`config.mk`:
```
export PLATFORM = asap7
export DESIGN_NAME = node_output_capture
export DESIGN_NICKNAME = d
export VERILOG_FILES = /design/src/rtl/node_output_capture.sv
export SDC_FILE = /design/constraint.sdc
export NUM_CORES = 1
export LEC_CHECK = 0
export BUFFER_PORTS_ARGS = -buffer_cell BUFx2_ASAP7_75t_R
export CAP_MARGIN = 30
export CORE_MARGIN = 0.5
export CORE_UTILIZATION = 55
export CORNER = TC
export DETAILED_ROUTE_END_ITERATION = 8
export MAX_ROUTING_LAYER = M5
export PLACE_DENSITY_LB_ADDON = 0.1
export SLEW_MARGIN = 30
export SYNTH_ARGS = -nofsm -noshare
export SYNTH_HDL_FRONTEND = slang
export SYNTH_SLANG_ARGS = --single-unit
```
`constraint.sdc`:
```
# times in ps, capacitances in fF
create_clock -name clk -period 320 [get_ports clk]
set_input_delay 0 -clock clk [delete_from_list [all_inputs] [get_ports clk]]
set_output_delay 0 -clock clk [all_outputs]
set_load 5 [all_outputs]
```
`src/rtl/node_output_capture.sv`:
```
// Capture stage after the node-1 output synchronizer: pushes each change of node_out into a
// show-ahead FIFO with class tag and sticky overflow. Optional macro NODE_OUT_TIMESTAMP_EN adds per-entry stamps.
module node_output_capture #(
  parameter int DEPTH = 8,
  parameter int AW    = $clog2(DEPTH)
) (
  input  logic          clk,
  input  logic          rst_n,
  input  logic [15:0]   node_out,
  input  logic          capture_en,
  input  logic          rd_req,
  input  logic          clr_ovf,
  output logic [15:0]   rd_data,
  output logic          rd_kind,
  output logic          rd_valid,
  output logic [AW:0]   level,
  output logic          overflow
`ifdef NODE_OUT_TIMESTAMP_EN
  ,
  output logic [15:0]   rd_stamp
`endif
);

  localparam logic [AW:0]   FULL_LVL = (AW+1)'(DEPTH);
  localparam logic [AW:0]   ONE_LVL  = (AW+1)'(1);
  localparam logic [AW-1:0] ONE_PTR  = AW'(1);

  logic [15:0]   prev_q;
  logic [AW-1:0] wr_ptr_q, wr_ptr_d;
  logic [AW-1:0] rd_ptr_q, rd_ptr_d;
  logic [AW:0]   level_q, level_d;
  logic          ovf_q, ovf_d;
  logic [16:0]   mem_q [DEPTH];
  logic [16:0]   head;

  logic push_req, pop, full, push_ok, drop, kind;

  assign kind     = (node_out[11:8] == 4'h2);
  assign push_req = capture_en && (node_out != prev_q);
  assign full     = (level_q == FULL_LVL);
  assign pop      = rd_req && (level_q != '0);
  // A full FIFO still accepts a push when the same edge frees a slot.
  assign push_ok  = push_req && (!full || pop);
  assign drop     = push_req && full && !pop;

  always_comb begin
    wr_ptr_d = wr_ptr_q;
    rd_ptr_d = rd_ptr_q;
    level_d  = level_q;
    ovf_d    = ovf_q;
    if (push_ok) wr_ptr_d = wr_ptr_q + ONE_PTR;
    if (pop)     rd_ptr_d = rd_ptr_q + ONE_PTR;
    if (push_ok && !pop)      level_d = level_q + ONE_LVL;
    else if (pop && !push_ok) level_d = level_q - ONE_LVL;
    if (drop)         ovf_d = 1'b1;
    else if (clr_ovf) ovf_d = 1'b0;
  end

  always_ff @(posedge clk) begin
    if (!rst_n) begin
      prev_q   <= 16'h0000;
      wr_ptr_q <= '0;
      rd_ptr_q <= '0;
      level_q  <= '0;
      ovf_q    <= 1'b0;
    end else begin
      prev_q   <= node_out;
      wr_ptr_q <= wr_ptr_d;
      rd_ptr_q <= rd_ptr_d;
      level_q  <= level_d;
      ovf_q    <= ovf_d;
    end
  end

  always_ff @(posedge clk) begin
    if (push_ok) mem_q[wr_ptr_q] <= {kind, node_out};
  end

  assign head     = mem_q[rd_ptr_q];
  assign rd_valid = (level_q != '0);
  assign rd_data  = rd_valid ? head[15:0] : 16'h0000;
  assign rd_kind  = rd_valid ? head[16] : 1'b0;
  assign level    = level_q;
  assign overflow = ovf_q;

`ifdef NODE_OUT_TIMESTAMP_EN
  logic [15:0] ts_q;
  logic [15:0] stamp_q [DEPTH];

  always_ff @(posedge clk) begin
    if (!rst_n) ts_q <= 16'h0000;
    else        ts_q <= ts_q + 16'h0001;
  end

  always_ff @(posedge clk) begin
    if (push_ok) stamp_q[wr_ptr_q] <= ts_q;
  end

  assign rd_stamp = rd_valid ? stamp_q[rd_ptr_q] : 16'h0000;
`endif

endmodule
```
==> results.txt, run 1 <==
----------------------------------------------------
[Timing]
  Worst Tran Pin Value ... 168 ps
  Fraction of the cycle the final worst path needs ... 110%
  Final Critical Period ... 351 ps
  Top achievable clock speed ... 2.85 GHz
  Fin Clk Skew ... 7.26 ps
  Endpoints failing setup ... 145
  Final-report max-slew violation count ... 0
  Worst slack on hold paths ... 2.39 ps
  Max-Slew Margin vs Limit ... 47.5%
  Final Hold Vio Count ... 0
  Setup slack of the critical path after layout ... -30.6 ps
  Unrepaired setup endpoints after global routing ... yes
  Setup TNS ... -2308 ps

[Job]
  Max capacitance violation total ... 0

[Place]
  Setup slack at placement ... -19.2 ps
  DP Area ... 120 um^2
  Inst Count DP ... 1006
  Weighted congestion reported at the end of routability-driven placement ... 0.572
  HPWL Detailed ... 1.48 mm
  Number of I/O port buffers ... 43

[Final layout]
  Multi-input gate area in the final layout ... 60.3 um^2
  Share of the core filled with cells in the final layout ... 69.6%
  Fraction of final layout cells sized beyond drive strength 1 ... 53.0%
  Count of inserted antenna diode cells ... 0
  Fin area ... 143 um^2
  Non-Filler Instances ... 1145
  FF/Latch Area ... 48.4 um^2
  Signed area change from the synthesized netlist to the final layout ... 25.1%
  Count of nets after finishing ... 1048
  Fillcell total ... 998

[Pwr]
  Power per cell area ... 20600 nW/um^2
  Total leakage power ... 144 nW
  Relative contribution of combinational cells to total power ... 44.0%
  Internal power of the cells ... 1.92 mW
  Switching power share of the total ... 34.6%
  Net switching power of the design ... 1.02 mW
  Overall power ... 2.94 mW
  Peak supply drop ... 6.12 mV
  Clock network power share ... 19.0%
  Part of the total power dissipated in sequential elements ... 37.0%

[Yosys]
  Netlist cell types ... 30
  Proportion of register bits with asynchronous set or reset after synthesis ... 0%
  Flip-flop and latch count after synthesis ... 166
  Leading register cell type out of synthesis ... DFFHQNx1_ASAP7_75t_R
  Largest area contributor in the netlist ... DFFHQNx1_ASAP7_75t_R
  Synthesized area per cell ... 0.131 um^2
  Share of the synthesized area in compound gates (AO/OA/AOI/OAI) ... 19.9%
  Total nets after synthesis ... 898
  Gate Count Post-Synth ... 876
  Share of the synthesized netlist area taken by xor and xnor gates ... 2.89%
  Post-synthesis sequential area ratio ... 42.3%
  Dominant cells by area after synthesis ... DFFHQNx1_ASAP7_75t_R, NOR2x1_ASAP7_75t_R, NAND2x1_ASAP7_75t_R, OA211x2_ASAP7_75t_R, AO21x2_ASAP7_75t_R
  Post-synthesis share of cell area spent on and, or, nand and nor gates ... 25.5%
  Total standard cell area after synthesis ... 114 um^2
  Area fraction of the dominant cell type after synthesis ... 42.3%
  Adder-Cell Fraction of Synth Area ... 0.178%
  Combinational family with the most area after synthesis ... simple AND/OR/NAND/NOR gates
  Syn. warnings ... 1
  Most common cell in the netlist ... DFFHQNx1_ASAP7_75t_R
  Ranking of synthesized cells by instance count ... DFFHQNx1_ASAP7_75t_R, NOR2x1_ASAP7_75t_R, NAND2x1_ASAP7_75t_R, INVx1_ASAP7_75t_R, AO21x2_ASAP7_75t_R

[Clock tree]
  Root buffer cell ... BUFx4_ASAP7_75t_R
  Cts bufs inserted ... 17
  Clock tree buffer depth ... 2
  Clock insertion delay at the later pin of the skew report ... 86 ps
  H-Tree Depth ... 4
  Clock tree from TritonCTS ... done
  Number of sinks driven by the clock tree ... 166
  Clock transition at the register clock pins on the worst setup and hold paths after CTS ... 19 ps

[Global route]
  Largest net degree at the start of global routing ... 35
  Global-route wire length before repair ... 4.04 mm
  Global-route total usage across every layer ... 17.6%
  Number of global-route vias before repair ... 7626
  Overflow left after global routing ... 0

[Outcome]
  Result of the run ... finished, violations left
  Failing checks ... negative setup slack

[Worst setup path]
  Endpoint arrival time on the critical path ... 351 ps
  Slowest CP cell ... DFFHQNx3_ASAP7_75t_R
  Endpoint type of the worst setup path ... output port
  FF-to-FF End ... mem_q[4][10]
  Worst setup SP type ... register
  FF-to-FF Start ... prev_q[9]
  Reg2reg path depth ... 8
  Worst-path fanout max ... 8
  Crit Path Category ... reg2out
  Ordered list of cells on the worst path ... BUFx12f -> BUFx10 -> NAND2x1 -> OA211x2 -> OR3x1 -> AND3x1 -> BUFx3
  Peak per-stage delay on the critical path ... 80 ps
  Endpoint required time on the critical path ... 320 ps
  Setup slack, reg-to-reg ... -26 ps

[Floorplan]
  Area inside the core boundary ... 206 um^2
  Die boundary width ... 15.4 um
  Placement Rows ... 53
  Overall die height ... 15.4 um
  Starting density of the core ... 55.6%
  Number of top-level design ports ... 44
  Overall die area ... 238 um^2

[Route]
  Ratio of routed vias to standard cells ... 7.24
  Routed via count ... 8290
  Final routed DRC violation total ... 0
  Starting DRC count in detailed routing ... 207
  Length of the first detailed-routing pass in iterations ... 4
  DRT Wirelength ... 2.68 mm
  Average wire per standard cell ... 2.34 um
  Count of antenna-violating nets left after detailed routing ... 0

[Hold path]
  Number of cells on the worst hold path ... 5
  Critical hold path startpoint ... rst_n
  Endpoint of the worst hold-timing path ... level[2]
  Worst hold-check path type ... in2reg

----------------------------------------------------
## sequential cells by signal (all words and copies together) (netlist names), named ones only
register,cells
rd_ptr_q,3
mem_q,136
overflow,1
level,4
prev_q,16
wr_ptr_q,3
## cell families after synthesis
| logic type | after synthesis |
|---|---|
| AND/OR/NAND/NOR | 315 |
| AO/OA/AOI/OAI | 217 |
| flip-flops | 166 |
| buffers and inverters | 157 |
| XOR/XNOR | 20 |
| adder cells (fa/ha/maj) | 1 |
## per-layer routing
metal | vias to the layer above | wire length [um] | global-route usage, %
M1 | 3166 | - | -
M2 | 4579 | 993 | 31.5
M3 | 491 | 1410 | 29.2
M4 | 54 | 236 | 2.42
M5 | 0 | 39 | 2.52
M6 | 0 | 0 | -
M7 | - | 0 | -
## power groups by stage
stage	logic (mW)	registers (mW)	clock network, mW
final	1.29	1.09	0.560
after global routing	1.34	1.10	0.579
after CTS	1.25	1.07	0.561
after detailed placement	1.06	1.08	0
after global placement	1.05	1.08	0
after floorplan	0.916	1.06	0
## worst max path at each step
stage                     slack [ps]       from          end  depth (start not counted)
after floorplan                  -48  prev_q[5]     level[2]                         10
after global placement           -15  prev_q[5]     level[2]                          9
after detailed placement         -19  prev_q[9]     level[2]                          9
after CTS                        -25   register  rd_data[13]                          7
after global routing             -41   register   rd_data[8]                          7
final                            -31   register   rd_data[8]                          7
## cell type report
cell class                 count  share of cell area [%]
clock buffer                  20                    2.88
tap                          106                    2.16
inverter                      82                    2.55
timing repair buffer         206                    15.0
clock inverter                12                    1.36
multi-input combinational    553                    42.2
sequential                   166                    33.8
## critical path: cells and delay by family, from the launching register on
kind / cells / cell delay, ps
DFF: 1 / 80
and+or+nand+nor: 3 / 59
AOI/OAI and AO/OA: 1 / 37
buffers and inverters: 3 / 81
## cell usage in the layout (no fill, tap or decap), types with 3 or more instances in the layout
cell type and count:
DFFHQNx1_ASAP7_75t_R 165, BUFx2_ASAP7_75t_R 103, NAND2x1_ASAP7_75t_R 90, INVx1_ASAP7_75t_R 78, AO21x2_ASAP7_75t_R 77, NOR2x2_ASAP7_75t_R 74
OA211x2_ASAP7_75t_R 68, BUFx3_ASAP7_75t_R 53, NOR2x1_ASAP7_75t_R 37, OR3x1_ASAP7_75t_R 36, AO21x1_ASAP7_75t_R 34, OA21x2_ASAP7_75t_R 32
BUFx6f_ASAP7_75t_R 27, AND2x2_ASAP7_75t_R 25, AND3x1_ASAP7_75t_R 22, BUFx10_ASAP7_75t_R 18, BUFx12f_ASAP7_75t_R 17, XNOR2x2_ASAP7_75t_R 12
NAND2x2_ASAP7_75t_R 9, XNOR2x1_ASAP7_75t_R 7, AND5x2_ASAP7_75t_R 6, BUFx4f_ASAP7_75t_R 5, INVx2_ASAP7_75t_R 4, OR4x1_ASAP7_75t_R 4
OR5x1_ASAP7_75t_R 4, INVx6_ASAP7_75t_R 4, OAI21x1_ASAP7_75t_R 3, INVx5_ASAP7_75t_R 3
## what timing repair did
item / in CTS / in global routing
endpoints found under the hold margin: 158 / 0
gates resized for setup: 105 / 70
hold buffers: 68 / 0
gates cloned: 27 / 3
setup endpoints to repair: 151 / 152
pin swaps: 9 / 11
setup buffers: 9 / 0
No activity file was read; power rests on OpenSTA's default activity.
==> inputs of run 2 (changes only) <==
==> constraint.sdc (replaced) <==
# times in ps, capacitances in fF
create_clock -name clk -period 310 [get_ports clk]
set_input_delay 0 -clock clk [delete_from_list [all_inputs] [get_ports clk]]
set_output_delay 0 -clock clk [all_outputs]
set_load 5 [all_outputs]
==> run 2 against run 1 <==
The run still ends with negative setup slack unresolved. Die area did not move. First-iteration DRC count fell by 20%. Via count rose by 0.34%. Cell count is essentially flat. Count of clock-buffer cells in the layout increased by 2. Flip-flop and latch count unchanged. Critical endpoint is now rd_data[0]. Largest cell class unchanged.
==> results.txt, run 2 (same netlist as run 1, synthesis figures left out) <==
----------------------------------------------------
[Floorplan]
  Overall die area ... 238 um^2 (unchanged)
  Number of top-level design ports ... 44 (unchanged)
  Starting density of the core ... 55.6% (unchanged)
  Die boundary width ... 15.4 um (unchanged)
  Overall die height ... 15.4 um (unchanged)
  Placement Rows ... 53 (unchanged)
  Area inside the core boundary ... 206 um^2 (unchanged)

[Worst setup path]
  Category of cells accounting for the largest share of critical-path delay ... buffers and inverters
  Peak per-stage delay on the critical path ... 83 ps (+4 ps)
  Endpoint arrival time on the critical path ... 345 ps (-6 ps)
  Slowest CP cell ... DFFHQNx3_ASAP7_75t_R
  Endpoint required time on the critical path ... 310 ps (-10 ps)
  Worst-path fanout max ... 22 (+14)
  Ordered list of cells on the worst path ... BUFx3 -> BUFx10 -> OA211x2 -> OR3x1 -> AND3x1 -> BUFx2
  Endpoint type of the worst setup path ... output port
  Crit Path Category ... reg2out
  Critical path buffers and inverters ... 3 (unchanged)
  Worst setup SP type ... register

[Final layout]
  FF/Latch Area ... 48.4 um^2 (unchanged)
  Signed area change from the synthesized netlist to the final layout ... 25.4%
  Non-Filler Instances ... 1146 (+0.087%)
  Flip-flop count of the largest register, all copies and words added ... 136 (unchanged)
  Fraction of final layout cells sized beyond drive strength 1 ... 54.1% (+1.1 points)
  Fillcell total ... 988 (-1.0%)
  Fin area ... 143 um^2 (+0.24%)
  Multi-input gate area in the final layout ... 61.0 um^2 (+1.2%)
  Register name with the most flops ... mem_q
  Count of nets after finishing ... 1049 (+0.095%)
  Leading cell types in the layout, fill and taps excluded ... DFFHQNx1_ASAP7_75t_R, BUFx2_ASAP7_75t_R, NAND2x1_ASAP7_75t_R
  Count of inserted antenna diode cells ... 0 (unchanged)
  Most common cell after layout, fill and taps aside ... DFFHQNx1_ASAP7_75t_R

[Route]
  Count of antenna-violating nets left after detailed routing ... 0 (unchanged)
  M4 WL ... 264 um (+12%)
  Average wire per standard cell ... 2.35 um (+0.43%)
  Post-route M2 wirelength ... 985 um (-0.81%)
  Length of the first detailed-routing pass in iterations ... 3 (-1)
  Routed via count ... 8318 (+0.34%)
  Final routed DRC violation total ... 0 (unchanged)
  Ratio of routed vias to standard cells ... 7.26 (+0.25%)
  Starting DRC count in detailed routing ... 166 (-20%)
  DRT Wirelength ... 2.70 mm (+0.52%)
  Wire length on M3 ... 1.41 mm (-0.21%)

[Timing]
  Top achievable clock speed ... 2.90 GHz
  Fraction of the cycle the final worst path needs ... 111%
  Worst Tran Pin Value ... 167 ps (-0.886 ps)
  Final-report max-slew violation count ... 0 (unchanged)
  Fin Clk Skew ... 7.26 ps (-0.00516 ps)
  Final Hold Vio Count ... 0 (unchanged)
  Unrepaired setup endpoints after global routing ... yes
  Endpoints failing setup ... 158 (+9.0%)
  Setup slack of the critical path after layout ... -34.9 ps (-4.30 ps)
  Worst slack on hold paths ... 2.48 ps (+0.0846 ps)
  Final Critical Period ... 345 ps
  Setup TNS ... -3642 ps (-1334 ps)
  Max-Slew Margin vs Limit ... 47.7% (+0.28 points)

[Clock tree]
  H-Tree Depth ... 4 (unchanged)
  Clock tree buffer depth ... 2 (unchanged)
  Root buffer cell ... BUFx4_ASAP7_75t_R
  Cts bufs inserted ... 17 (unchanged)
  Clock insertion delay at the later pin of the skew report ... 88 ps (about the same)
  Number of sinks driven by the clock tree ... 166 (unchanged)
  Clock transition at the register clock pins on the worst setup and hold paths after CTS ... 19 ps (about the same)
  Clock tree from TritonCTS ... done

[Global route]
  Overflow left after global routing ... 0 (unchanged)
  Number of global-route vias before repair ... 7755 (+1.7%)
  Largest net degree at the start of global routing ... 35 (unchanged)
  Global-route wire length before repair ... 4.09 mm (+1.3%)
  Global-route total usage across every layer ... 17.9% (+0.23 points)

[Place]
  Number of I/O port buffers ... 43 (unchanged)
  DP Area ... 120 um^2 (about the same)
  HPWL Detailed ... 1.45 mm (-2.0%)
  Inst Count DP ... 1009 (+0.30%)
  Setup slack at placement ... -29.0 ps (-9.81 ps)
  Weighted congestion reported at the end of routability-driven placement ... 0.601 (+5.0%)

[Job]
  Max capacitance violation total ... 0 (unchanged)

[Pwr]
  Total leakage power ... 144 nW (-0.46%)
  Peak supply drop ... 6.26 mV (+2.2%)
  Power per cell area ... 21700 nW/um^2 (+5.3%)

[Outcome]
  Result of the run ... finished, violations left
  Failing checks ... negative setup slack

[Hold path]
  Worst hold-check path type ... in2reg

----------------------------------------------------
==> run 2: cell type report <==
cell class	count	share of cell area, %
clock buffer	22	3.65
multi-input combinational	553	42.5
inverter	82	2.55
sequential	166	33.8
clock inverter	10	0.915
timing repair buffer	207	14.4
tap	106	2.15
==> run 2: final timing paths <==
check,startpoint,end,slack [ps],cells past startpoint
max,register,rd_data[0],-35,6
min reg2reg,mem_q[7][9],mem_q[7][9],65,2
max reg2reg,prev_q[9],mem_q[6][0],-34,8
min,node_out[5],mem_q[3][5],2,5
==> run 2: per-layer routing <==
metal / share of wire [%] / global-route usage [%] / vias up
M7: 0 / - / -
M1: - / - / 3164
M5: 1.3 / 2.40 / 0
M2: 37 / 32.4 / 4621
M4: 9.8 / 2.78 / 55
M3: 52 / 29.0 / 478
M6: 0 / - / 0
==> run 2: what timing repair did <==
| item | CTS | global route |
|---|---|---|
| resized for setup | 85 | 97 |
| setup buffers | 6 | 3 |
| setup endpoints to repair | 154 | 159 |
| gates cloned | 23 | 2 |
| hold endpoints to repair | 158 | 16 |
| pin swaps | 8 | 22 |
| hold buffers | 66 | 6 |
==> run 2: power by group <==
group	total, mW	leakage, nW	switching [mW]	internal, mW
registers	1.13	37.2	0.178	0.951
clock network	0.658	9.45	0.277	0.381
logic	1.32	96.9	0.598	0.722
total	3.11	144	1.05	2.05
==> run 2: per-stage QoR <==
stage | power [mW] | util, %
after CTS | 3.01 | 66.7
after detailed placement | 2.21 | 58.3
after global routing | 3.18 | 69.8
final | 3.11 | 69.8
after floorplan | 2.04 | -
after global placement | 2.20 | 58.3
==> run 2: worst register-to-register path: stages (launching register included) <==
cell and delay (ps):
DFFHQNx1_ASAP7_75t_R 53, XNOR2x2_ASAP7_75t_R 37, OR4x1_ASAP7_75t_R 33, OR5x1_ASAP7_75t_R 52, OA21x2_ASAP7_75t_R 41, AND5x2_ASAP7_75t_R 46
BUFx6f_ASAP7_75t_R 35, NOR2x1_ASAP7_75t_R 16, AO21x1_ASAP7_75t_R 17
